$ cat config.mk
export PLATFORM = asap7
export DESIGN_NAME = seq_shift_unit
export DESIGN_NICKNAME = d
export VERILOG_FILES = /design/src/rtl/seq_shift_unit.sv
export SDC_FILE = /design/constraint.sdc
export NUM_CORES = 1
export LEC_CHECK = 0
export ABC_AREA = 1
export BUFFER_PORTS_ARGS = -buffer_cell BUFx2_ASAP7_75t_R
export CAP_MARGIN = 20
export CELL_PAD_IN_SITES_DETAIL_PLACEMENT = 1
export CELL_PAD_IN_SITES_GLOBAL_PLACEMENT = 1
export CORE_UTILIZATION = 40
export CORNER = TC
export DETAILED_ROUTE_END_ITERATION = 10
export PLACE_DENSITY = 0.86
export REMOVE_ABC_BUFFERS = 1
export SLEW_MARGIN = 40
export SYNTH_ARGS = -nofsm -noshare
export SYNTH_HDL_FRONTEND = slang
export SYNTH_SLANG_ARGS = --single-unit
$ cat constraint.sdc
# times in ps, capacitances in fF
create_clock -name clk -period 680 [get_ports clk]
set_clock_uncertainty 20 [all_clocks]
set_input_delay 136 -clock clk [delete_from_list [all_inputs] [get_ports clk]]
set_output_delay 136 -clock clk [all_outputs]
set_load 3 [all_outputs]
$ cat src/rtl/seq_shift_unit.sv
`default_nettype none
// ============================================================================
//  Module   : seq_shift_unit
//  Purpose  : Multi-cycle shifter for the ALU datapath. Loads a word and
//             applies LSL / LSR / ASR / ROR one bit position per clock for a
//             programmable number of steps, then reports the result and
//             carry / overflow / zero flags with a one-cycle done pulse.
//  Revision : 1.0  initial release
// ----------------------------------------------------------------------------
//  Parameters
//    WIDTH    data word width (>= 2)
//    SHAMT_W  width of the shift-amount field
//  Ports
//    clk        in   clock, all state on rising edge
//    reset_n    in   asynchronous active-low reset
//    start      in   request, sampled only in IDLE or DONE
//    mode       in   00 LSL, 01 LSR, 10 ASR, 11 ROR
//    amount     in   number of single-bit shifts (0 .. 2^SHAMT_W-1)
//    data_in    in   operand
//    busy       out  high while shifting
//    done       out  one-cycle pulse, result/flags valid
//    result     out  shifted word, held until next accepted start
//    carry_out  out  last bit shifted/rotated out, 0 if amount = 0
//    overflow   out  LSL only: sign bit changed at any step
//    zero       out  result == 0
// ============================================================================
module seq_shift_unit #(
  parameter int WIDTH   = 16,
  parameter int SHAMT_W = 5
) (
  input  logic               clk,
  input  logic               reset_n,
  input  logic               start,
  input  logic [1:0]         mode,
  input  logic [SHAMT_W-1:0] amount,
  input  logic [WIDTH-1:0]   data_in,
  output logic               busy,
  output logic               done,
  output logic [WIDTH-1:0]   result,
  output logic               carry_out,
  output logic               overflow,
  output logic               zero
);

  // --------------------------------------------------------------------------
  // State encoding
  // --------------------------------------------------------------------------
  localparam logic [1:0] S_IDLE  = 2'd0;
  localparam logic [1:0] S_SHIFT = 2'd1;
  localparam logic [1:0] S_DONE  = 2'd2;

  localparam logic [1:0] M_LSL = 2'b00;
  localparam logic [1:0] M_LSR = 2'b01;
  localparam logic [1:0] M_ASR = 2'b10;
  localparam logic [1:0] M_ROR = 2'b11;

  localparam logic [SHAMT_W-1:0] c_cnt_one = SHAMT_W'(1);

  // --------------------------------------------------------------------------
  // Registers and next-state values
  // --------------------------------------------------------------------------
  logic [1:0]         state_q,  state_d;
  logic [1:0]         mode_q,   mode_d;
  logic [SHAMT_W-1:0] cnt_q,    cnt_d;
  logic [WIDTH-1:0]   result_q, result_d;
  logic               carry_q,  carry_d;
  logic               ovf_q,    ovf_d;

  logic               w_accept;
  logic [WIDTH-1:0]   w_shifted;
  logic               w_shift_carry;
  logic               w_sign_change;

  // A new request is taken only when the unit is not shifting; DONE counts
  // as available so that a held start runs operations back-to-back.
  assign w_accept = start && ((state_q == S_IDLE) || (state_q == S_DONE));

  // --------------------------------------------------------------------------
  // One-step shift datapath, driven by the latched mode
  // --------------------------------------------------------------------------
  always_comb begin
    w_shifted     = result_q;
    w_shift_carry = 1'b0;
    case (mode_q)
      M_LSL: begin
        w_shifted     = {result_q[WIDTH-2:0], 1'b0};
        w_shift_carry = result_q[WIDTH-1];
      end
      M_LSR: begin
        w_shifted     = {1'b0, result_q[WIDTH-1:1]};
        w_shift_carry = result_q[0];
      end
      M_ASR: begin
        w_shifted     = {result_q[WIDTH-1], result_q[WIDTH-1:1]};
        w_shift_carry = result_q[0];
      end
      M_ROR: begin
        w_shifted     = {result_q[0], result_q[WIDTH-1:1]};
        w_shift_carry = result_q[0];
      end
      default: begin
        w_shifted     = result_q;
        w_shift_carry = 1'b0;
      end
    endcase
  end

  // The sign bit changes on this LSL step exactly when the two top bits
  // differ before the shift.
  assign w_sign_change = result_q[WIDTH-1] ^ result_q[WIDTH-2];

  // --------------------------------------------------------------------------
  // Next-state logic
  // --------------------------------------------------------------------------
  always_comb begin
    state_d  = state_q;
    mode_d   = mode_q;
    cnt_d    = cnt_q;
    result_d = result_q;
    carry_d  = carry_q;
    ovf_d    = ovf_q;

    if (w_accept) begin
      result_d = data_in;
      mode_d   = mode;
      cnt_d    = amount;
      carry_d  = 1'b0;
      ovf_d    = 1'b0;
      state_d  = (amount != '0) ? S_SHIFT : S_DONE;
    end else begin
      case (state_q)
        S_SHIFT: begin
          result_d = w_shifted;
          carry_d  = w_shift_carry;
          if (mode_q == M_LSL) begin
            ovf_d = ovf_q | w_sign_change;
          end
          cnt_d = cnt_q - c_cnt_one;
          // Last step: counter is about to go 1 -> 0.
          if (cnt_q == c_cnt_one) begin
            state_d = S_DONE;
          end
        end
        S_DONE: begin
          state_d = S_IDLE;
        end
        S_IDLE: begin
          state_d = S_IDLE;
        end
        default: begin
          // Unreachable encoding: recover to IDLE.
          state_d = S_IDLE;
        end
      endcase
    end
  end

  // --------------------------------------------------------------------------
  // State registers
  // --------------------------------------------------------------------------
  always_ff @(posedge clk or negedge reset_n) begin
    if (!reset_n) begin
      state_q  <= S_IDLE;
      mode_q   <= M_LSL;
      cnt_q    <= '0;
      result_q <= '0;
      carry_q  <= 1'b0;
      ovf_q    <= 1'b0;
    end else begin
      state_q  <= state_d;
      mode_q   <= mode_d;
      cnt_q    <= cnt_d;
      result_q <= result_d;
      carry_q  <= carry_d;
      ovf_q    <= ovf_d;
    end
  end

  // --------------------------------------------------------------------------
  // Outputs: status decoded from the state register, so busy and done are
  // mutually exclusive and glitch-free with respect to inputs.
  // --------------------------------------------------------------------------
  assign busy      = (state_q == S_SHIFT);
  assign done      = (state_q == S_DONE);
  assign result    = result_q;
  assign carry_out = carry_q;
  assign overflow  = ovf_q;
  assign zero      = (result_q == '0);

endmodule
`default_nettype wire

==> metrics.md, run 1 <==
| Metric | Value |
|---|---|
| Final WL | 589 um |
| Worst setup path class | register to output pin |
| Avg Inst Size Synth | 0.133 um^2 |
| Final Instance Count excl. Fillers | 337 |
| Slowest-stage cell, CP | DFFASRHQNx1 |
| Fin area | 33.4 um^2 |
| CTS buffer count | 3 |
| Top delay family on crit path | flip-flops |
| GRT Overall Usage | 6.87% |
| # nets final | 304 |
| Mapped Cells | 208 |
| Routability cong. | 0.528 |
| Critical path fanouts, max | 18 |
| WL M4 | 41 um |
| WP depth | 2 |
| CTS tree | built |
| Multi-input logic area | 15.3 um^2 |
| Iteration count of the initial detailed-routing pass | 2 |
| Reg area | 10.2 um^2 |
| CTS sink count | 27 |
| DR vias | 2024 |
| Final period util | 61.1% |
| Register area share after synthesis | 36.9% |
| First-pass GRT wire length | 951 um |
| Yosys reg bits | 27 |
| Final Hold Fails | 0 |
| Wire length per cell | 1.75 um |
| CORE AREA | 66.9 um^2 |
| # IOs | 47 |
| Final min period | 415 ps |
| WP data required | 524 ps |
| Synthesized cell area | 27.7 um^2 |
| Die height | 10.3 um |
| Hold Path Class | register to register |
| Setup TNS | 0 ps |
| CTS Root Cell | BUFx2 |
| Fmax | 2410 MHz |
| Ys Warns | 1 |
| Final ANT Viol Nets | 0 |
| Commonest non-fill, non-tap cells in the layout | 50 x NAND2x1, 50 x BUFx2, 27 x DFFASRHQNx1, 27 x TIEHIx1, 26 x INVx1 |
| DP HPWL | 453 um |
| Drt drc | 0 |
| CP cell instances | NOR2x2 -> BUFx2 |
| Worst vdd ir | 0.00236 V |
| Rel. slew slack | 61.3% |
| Unrepaired setup endpoints after global routing | false |
| Critical path origin | state_q[0] |
| Placed Cells | 333 |
| Hold_buf cts | 0 |
| Fill count | 495 |
| # H-tree levels | 1 |
| Yosys cell types | 26 |
| Largest net degree at the start of global routing | 34 |
| Crit Reg-Reg Endpoint | result[4] |
| Max incr delay on CP | 99 ps |
| DR vias/cell | 6.01 |
| CP Capture Type | output pin |
| Die X-Extent | 10.3 um |
| Initial core utilization | 41.5% |
| Layout area overhead | 20.5% |
| Outcome | finished, final reports clean |
| Post-CTS resize count | 0 |
| Post-CTS Setup Bufs | 0 |
| GRT overflow | 0 |
| Crit path DAT | 259 ps |
| Post-placement cell area | 33.2 um^2 |
| WL M3 | 298 um |
| Worst-Skew Late Latency | 51 ps |
| Worst reg-to-reg setup slack | 365 ps |
| DRT iter0 DRCs | 33 |
| Worst r2r src | state_q[0] |
| Worst-Margin Slew | 124 ps |
| CTS clk-pin slew, worst paths | 45 ps |
| Die area | 107 um^2 |
| Max clock buf depth | 2 |
| M2 Wirelength | 225 um |
| Row cnt | 30 |
| Pwr Density | 11500 nW/um^2 |
| FF-to-FF path depth | 4 |
| Buffers added on ports | 46 |
| Leakage power | 20.1 nW |
| Layout cell share with drive strength beyond 1 | 30.0% |
| Buf/Inv on CP | 1 |
| Final antenna diode count | 0 |
| Final Max Tran Viols | 0 |
| Overall power | 0.000384 W |
| Setup-failing EPs final | 0 |
| CP endpoint | busy |
| Maxcap violations | 0 |
| Worst setup SP type | register |
| Vias in the first global route | 2040 |
==> worst reg2reg max path, stage by stage (launching register included) <==
cell         delay [ps]
DFFASRHQNx1          99
NOR2x2               61
NOR2x2               72
AOI22x1              31
NAND2x2              15
==> registers in the layout, indices dropped and copies added, names as in the netlist <==
name and flops:
cnt_q 5, state_q 2, overflow 1, carry_out 1, result 16, mode_q 2
==> worst min path at each step <==
stage | from | end | slack [ps] | cells past startpoint
3_3_place_gp | cnt_q[4] | cnt_q[4] | 38 | 1
3_5_place_dp | cnt_q[4] | cnt_q[4] | 39 | 1
2_1_floorplan | carry_out | carry_out | 36 | 1
5_1_grt | cnt_q[4] | cnt_q[4] | 38 | 1
6_report | cnt_q[4] | cnt_q[4] | 36 | 1
4_1_cts | cnt_q[4] | cnt_q[4] | 37 | 1
==> cell families (layout without fill, tap and decap cells) <==
| group | after synthesis | after routing | synth area share [%] |
|---|---|---|---|
| AND/OR/NAND/NOR | 90 | 90 | 31.6 |
| other | 1 | 27 | 0.158 |
| flip-flops | 27 | 27 | 36.9 |
| AO/OA/AOI/OAI | 53 | 53 | 23.0 |
| buffers and inverters | 36 | 79 | 7.83 |
| XOR/XNOR | 1 | 1 | 0.578 |
==> metal layers <==
metal	share of wire [%]	global-route usage (%)	vias up
M1	-	-	781
M2	38	15.2	1121
M3	51	13.9	93
M4	7.0	1.91	29
M5	4.1	2.34	0
M6	0	0	0
M7	0	0	-
==> through the flow <==
| stage | utilization [%] | setup WS (ps) | hold slack [ps] |
|---|---|---|---|
| after detailed placement | 49.5 | 323 | 38.9 |
| after global routing | 50.0 | 255 | 37.6 |
| after global placement | 49.5 | 325 | 38.2 |
| final | 50.0 | 265 | 36.0 |
| after floorplan | - | 360 | 36.0 |
| after CTS | 50.0 | 265 | 36.6 |
==> cell usage after synthesis <==
library cell  number  share of area [%]
AO21x1             4                1.3
OA21x2            13                4.8
TIEHIx1            1               0.16
DFFASRHQNx1       27                 37
AND3x1             6                1.9
AOI22x1           16                8.4
BUFx2              3               0.79
OAI22x1            1               0.53
BUFx4f             1               0.42
NOR2x1            13                4.1
AND2x4             1               0.53
INVx1             26                4.1
XOR2x2             1               0.58
AND4x1             3                1.1
NOR3x1             2                1.2
INVx2              2               0.42
NOR2x2             2                1.1
OR2x2              1               0.32
BUFx6f             1               0.53
NAND2x1           50                 16
OAI21x1           10                4.2
AND2x2             3               0.95
AOI21x1            9                3.8
NAND2x2            9                4.7
BUFx12f            1               0.95
BUFx3              2               0.63
==> final cells by class <==
class / count / area share [%]
Clock buffer: 4 / 0.872
Tap cell: 60 / 5.23
Tie cell: 27 / 3.53
Multi-Input combinational cell: 144 / 45.7
Inverter: 28 / 3.75
Sequential cell: 27 / 30.6
Timing Repair Buffer: 47 / 10.3
==> where the power goes <==
part | total, W | switching (W) | internal, W
clock network | 0.0000197 | 0.0000137 | 0.00000604
logic | 0.000254 | 0.000159 | 0.0000946
registers | 0.000110 | 0.0000280 | 0.0000822
total | 0.000384 | 0.000201 | 0.000183
No activity file was read; power rests on OpenSTA's default activity.
==> run 2: changes to the inputs <==
- ABC_AREA: 1 -> 0
- PLACE_DENSITY: 0.86 -> 0.88
- clock period: 680 -> 390 ps (I/O delays scaled with it)
==> run 2 against run 1 <==
  * First-iteration DRC count rose to 3.0 times the previous value
  * Routed wire length up 1.4%
  * Largest cell class unchanged
  * Combinational power up 40%
  * Synthesized area down 13%
  * Critical endpoint is now zero
  * Non-clock buffer count up 2
  * Core utilization up 1.4 points
  * Sequential cell count unchanged
  * Worst setup slack worse by 230 ps
  * Register-to-register slack worse by 270 ps
  * Critical path depth up 2
  * Clock-buffer cell count unchanged
  * Synthesized cell count down 13%
==> metrics.md, run 2 <==
| Metric | Value |
|---|---|
| Number of flip-flops under the largest register name | 16 (unchanged) |
| Hold Slack | 14.1 ps (was 36.0 ps) |
| DR vias/cell | 6.85 (was 6.01) |
| Largest net degree at the start of global routing | 28 (was 34) |
| Maxcap violations | 0 (unchanged) |
| # IOs | 47 (unchanged) |
| Max incr delay on CP | 79 ps (was 99 ps) |
| Final antenna diode count | 0 (unchanged) |
| CTS Root Cell | BUFx2 (unchanged) |
| Yosys reg bits | 27 (unchanged) |
| Final min period | 355 ps |
| CTS buffer count | 3 (unchanged) |
| GRT overflow | 0 (unchanged) |
| CP Capture Type | output pin (unchanged) |
| Worst-Skew Late Latency | 54 ps (was 51 ps) |
| # H-tree levels | 1 (unchanged) |
| Max clock buf depth | 2 (unchanged) |
| Avg Inst Size Synth | 0.135 um^2 (was 0.133 um^2) |
| Unrepaired setup endpoints after global routing | false (unchanged) |
| Fill count | 419 (was 495) |
| Slowest-stage cell, CP | DFFASRHQNx1 (unchanged) |
| CP cell instances | AND4x1 -> AND5x1 -> AND3x1 -> BUFx2 (was NOR2x2 -> BUFx2) |
| First-pass GRT wire length | 943 um (was 951 um) |
| Yosys cell types | 27 (was 26) |
| Post-CTS resize count | 0 (unchanged) |
| Worst setup path class | register to output pin (unchanged) |
| DP HPWL | 426 um (was 453 um) |
| Mapped Cells | 180 (was 208) |
| Rel. slew slack | 62.1% (was 61.3%) |
| Worst vdd ir | 0.00348 V (was 0.00236 V) |
| Dominant cells by area after synthesis | DFFASRHQNx1 42%, AO21x1 8.3%, NAND2x1 7.2%, AO221x1 5.4%, AO32x1 4.8% (was DFFASRHQNx1 37%, NAND2x1 16%, AOI22x1 8.4%, OA21x2 4.8%, NAND2x2 4.7%) |
| CTS sink count | 27 (unchanged) |
| FF-to-FF path depth | 4 (unchanged) |
| Synthesized cell area | 24.2 um^2 (was 27.7 um^2) |
| Crit path DAT | 257 ps (was 259 ps) |
| Leakage power | 18.1 nW (was 20.1 nW) |
| Layout area overhead | 23.8% (was 20.5%) |
| Buf/Inv on CP | 1 (unchanged) |
| Dominant cell by count in the synthesized netlist | DFFASRHQNx1 (was NAND2x1) |
| Final ANT Viol Nets | 0 (unchanged) |
| Vias in the first global route | 1941 (was 2040) |
| Fmax | 2820 MHz |
| Setup-failing EPs final | 0 (unchanged) |
| Commonest non-fill, non-tap cells in the layout | 49 x BUFx2, 27 x DFFASRHQNx1, 27 x TIEHIx1 (was 50 x NAND2x1, 50 x BUFx2, 27 x DFFASRHQNx1, 27 x TIEHIx1, 26 x INVx1) |
| Worst r2r src | mode_q[0] (was state_q[0]) |
| Final period util | 91.0% |
| Ys async rst share | 100% (unchanged) |
| GRT Overall Usage | 7.60% (was 6.87%) |
| Die height | 9.78 um (was 10.3 um) |
| DRT iter0 DRCs | 99 (was 33) |
| Hold Path Class | input port to async pin (was register to register) |
| # nets final | 273 (was 304) |
| Hold_buf cts | 0 (unchanged) |
| Top delay family on crit path | simple AND/OR/NAND/NOR gates (was flip-flops) |
| Critical path fanouts, max | 4 (was 18) |
| Post-synth top area share | 42.2% (was 36.9%) |
| Setup TNS | 0 ps (unchanged) |
| Wire length per cell | 1.98 um (was 1.75 um) |
| CTS tree | built (unchanged) |
| WP depth | 4 (was 2) |
| Layout Utilization | 51.4% (was 50.0%) |
| Overall power | 0.000595 W (was 0.000384 W) |
| Routability cong. | 0.533 (was 0.528) |
| Buffers added on ports | 46 (unchanged) |
| Ys Warns | 1 (unchanged) |
| Final Hold Fails | 0 (unchanged) |
| DR vias | 2069 (was 2024) |
| Worst-Margin Slew | 121 ps (was 124 ps) |
| Critical path origin | result[12] (was state_q[0]) |
| Synth cell count leaders | 27 x DFFASRHQNx1, 24 x INVx1, 23 x AO21x1, 20 x NAND2x1, 13 x AND3x1 (was 50 x NAND2x1, 27 x DFFASRHQNx1, 26 x INVx1, 16 x AOI22x1) |
| CTS clk-pin slew, worst paths | 50 ps (was 45 ps) |
| Outcome | finished, final reports clean (unchanged) |
| Row cnt | 28 (was 30) |
| CORE AREA | 58.4 um^2 (was 66.9 um^2) |
| Register area share after synthesis | 42.2% (was 36.9%) |
| Pwr Density | 19800 nW/um^2 (was 11500 nW/um^2) |
| Most common cell after layout, fill and taps aside | BUFx2 |
| WP data required | 292 ps (was 524 ps) |
| Die X-Extent | 9.78 um (was 10.3 um) |
| Final Max Tran Viols | 0 (unchanged) |
| Post-synth top area cell | DFFASRHQNx1 (unchanged) |
| Initial core utilization | 41.5% (about the same) |
| Layout cell share with drive strength beyond 1 | 31.3% (was 30.0%) |
| Iteration count of the initial detailed-routing pass | 4 (was 2) |
| Final WL | 597 um (was 589 um) |
| Post-CTS Setup Bufs | 0 (unchanged) |
| Die area | 95.7 um^2 (was 107 um^2) |
| Worst setup SP type | register (unchanged) |
| Dominant synthesized flop cell | DFFASRHQNx1 (unchanged) |
| Drt drc | 0 (unchanged) |
==> run 2: cell types whose count changed after synthesis, moves of 9 or more <==
cell and delta:
AO221x1 +9, AOI22x1 -16, OAI21x1 -10, NAND2x1 -30, AO21x1 +19, AO32x1 +10
OA211x2 +9
==> run 2: routing by layer <==
metal  vias up  track usage [%]  routed length (um)
M3         169             14.4                 286
M4          25             2.01                  62
M7           -                0                   0
M5           0             2.53                  21
M1         747                -                   -
M6           0                0                   0
M2        1128             18.3                 227
==> run 2: worst register-to-register path: cells and delay by family (launching register included) <==
family | cells | stage delay, ps
AO/OA/AOI/OAI | 2 | 72
flip-flops | 1 | 105
AND/OR/NAND/NOR | 2 | 96
==> run 2: through the flow <==
step                      area (um^2)  setup WS (ps)  std cells
after detailed placement         29.6            101        298
after global placement           29.6            104        298
after global routing             30.0           28.0        302
after floorplan                  24.3           58.3        193
after CTS                        30.0           34.5        302
final                            30.0           35.1        302
==> run 2: cells by family after synthesis <==
| family | after synthesis | share of synthesized area, % |
|---|---|---|
| and+or+nand+nor | 51 | 19.6 |
| AOI/OAI and AO/OA | 59 | 26.8 |
| DFF | 27 | 42.2 |
| buffers and inverters | 39 | 9.27 |
| xor gates and xnor gates | 3 | 1.99 |
| other | 1 | 0.181 |
==> run 2: layout make-up <==
| class | count | area, um^2 | share of cell area (%) |
|---|---|---|---|
| Inverter | 26 | 1.21 | 4.03 |
| Multi-Input combinational cell | 113 | 11.7 | 39.0 |
| Clock buffer | 4 | 0.423 | 1.41 |
| Timing Repair Buffer | 49 | 3.62 | 12.1 |
| Tap cell | 56 | 1.63 | 5.44 |
| Tie cell | 27 | 1.18 | 3.94 |
| Sequential cell | 27 | 10.2 | 34.1 |
==> run 2: power by group <==
| part | switching (W) | internal, W | total, W | leakage, nW |
|---|---|---|---|---|
| combinational | 0.000187 | 0.000169 | 0.000355 | 13.0 |
| sequential | 0.0000528 | 0.000142 | 0.000195 | 4.65 |
| clock | 0.0000261 | 0.0000188 | 0.0000449 | 0.512 |
==> run 2: final timing paths <==
check,to,slack [ps]
max in group asynchronous,result[12],305
max,zero,35
min,result[9],14
min reg2reg,overflow,50
min in group clk,mode_q[1],18
max reg2reg,result[1],95
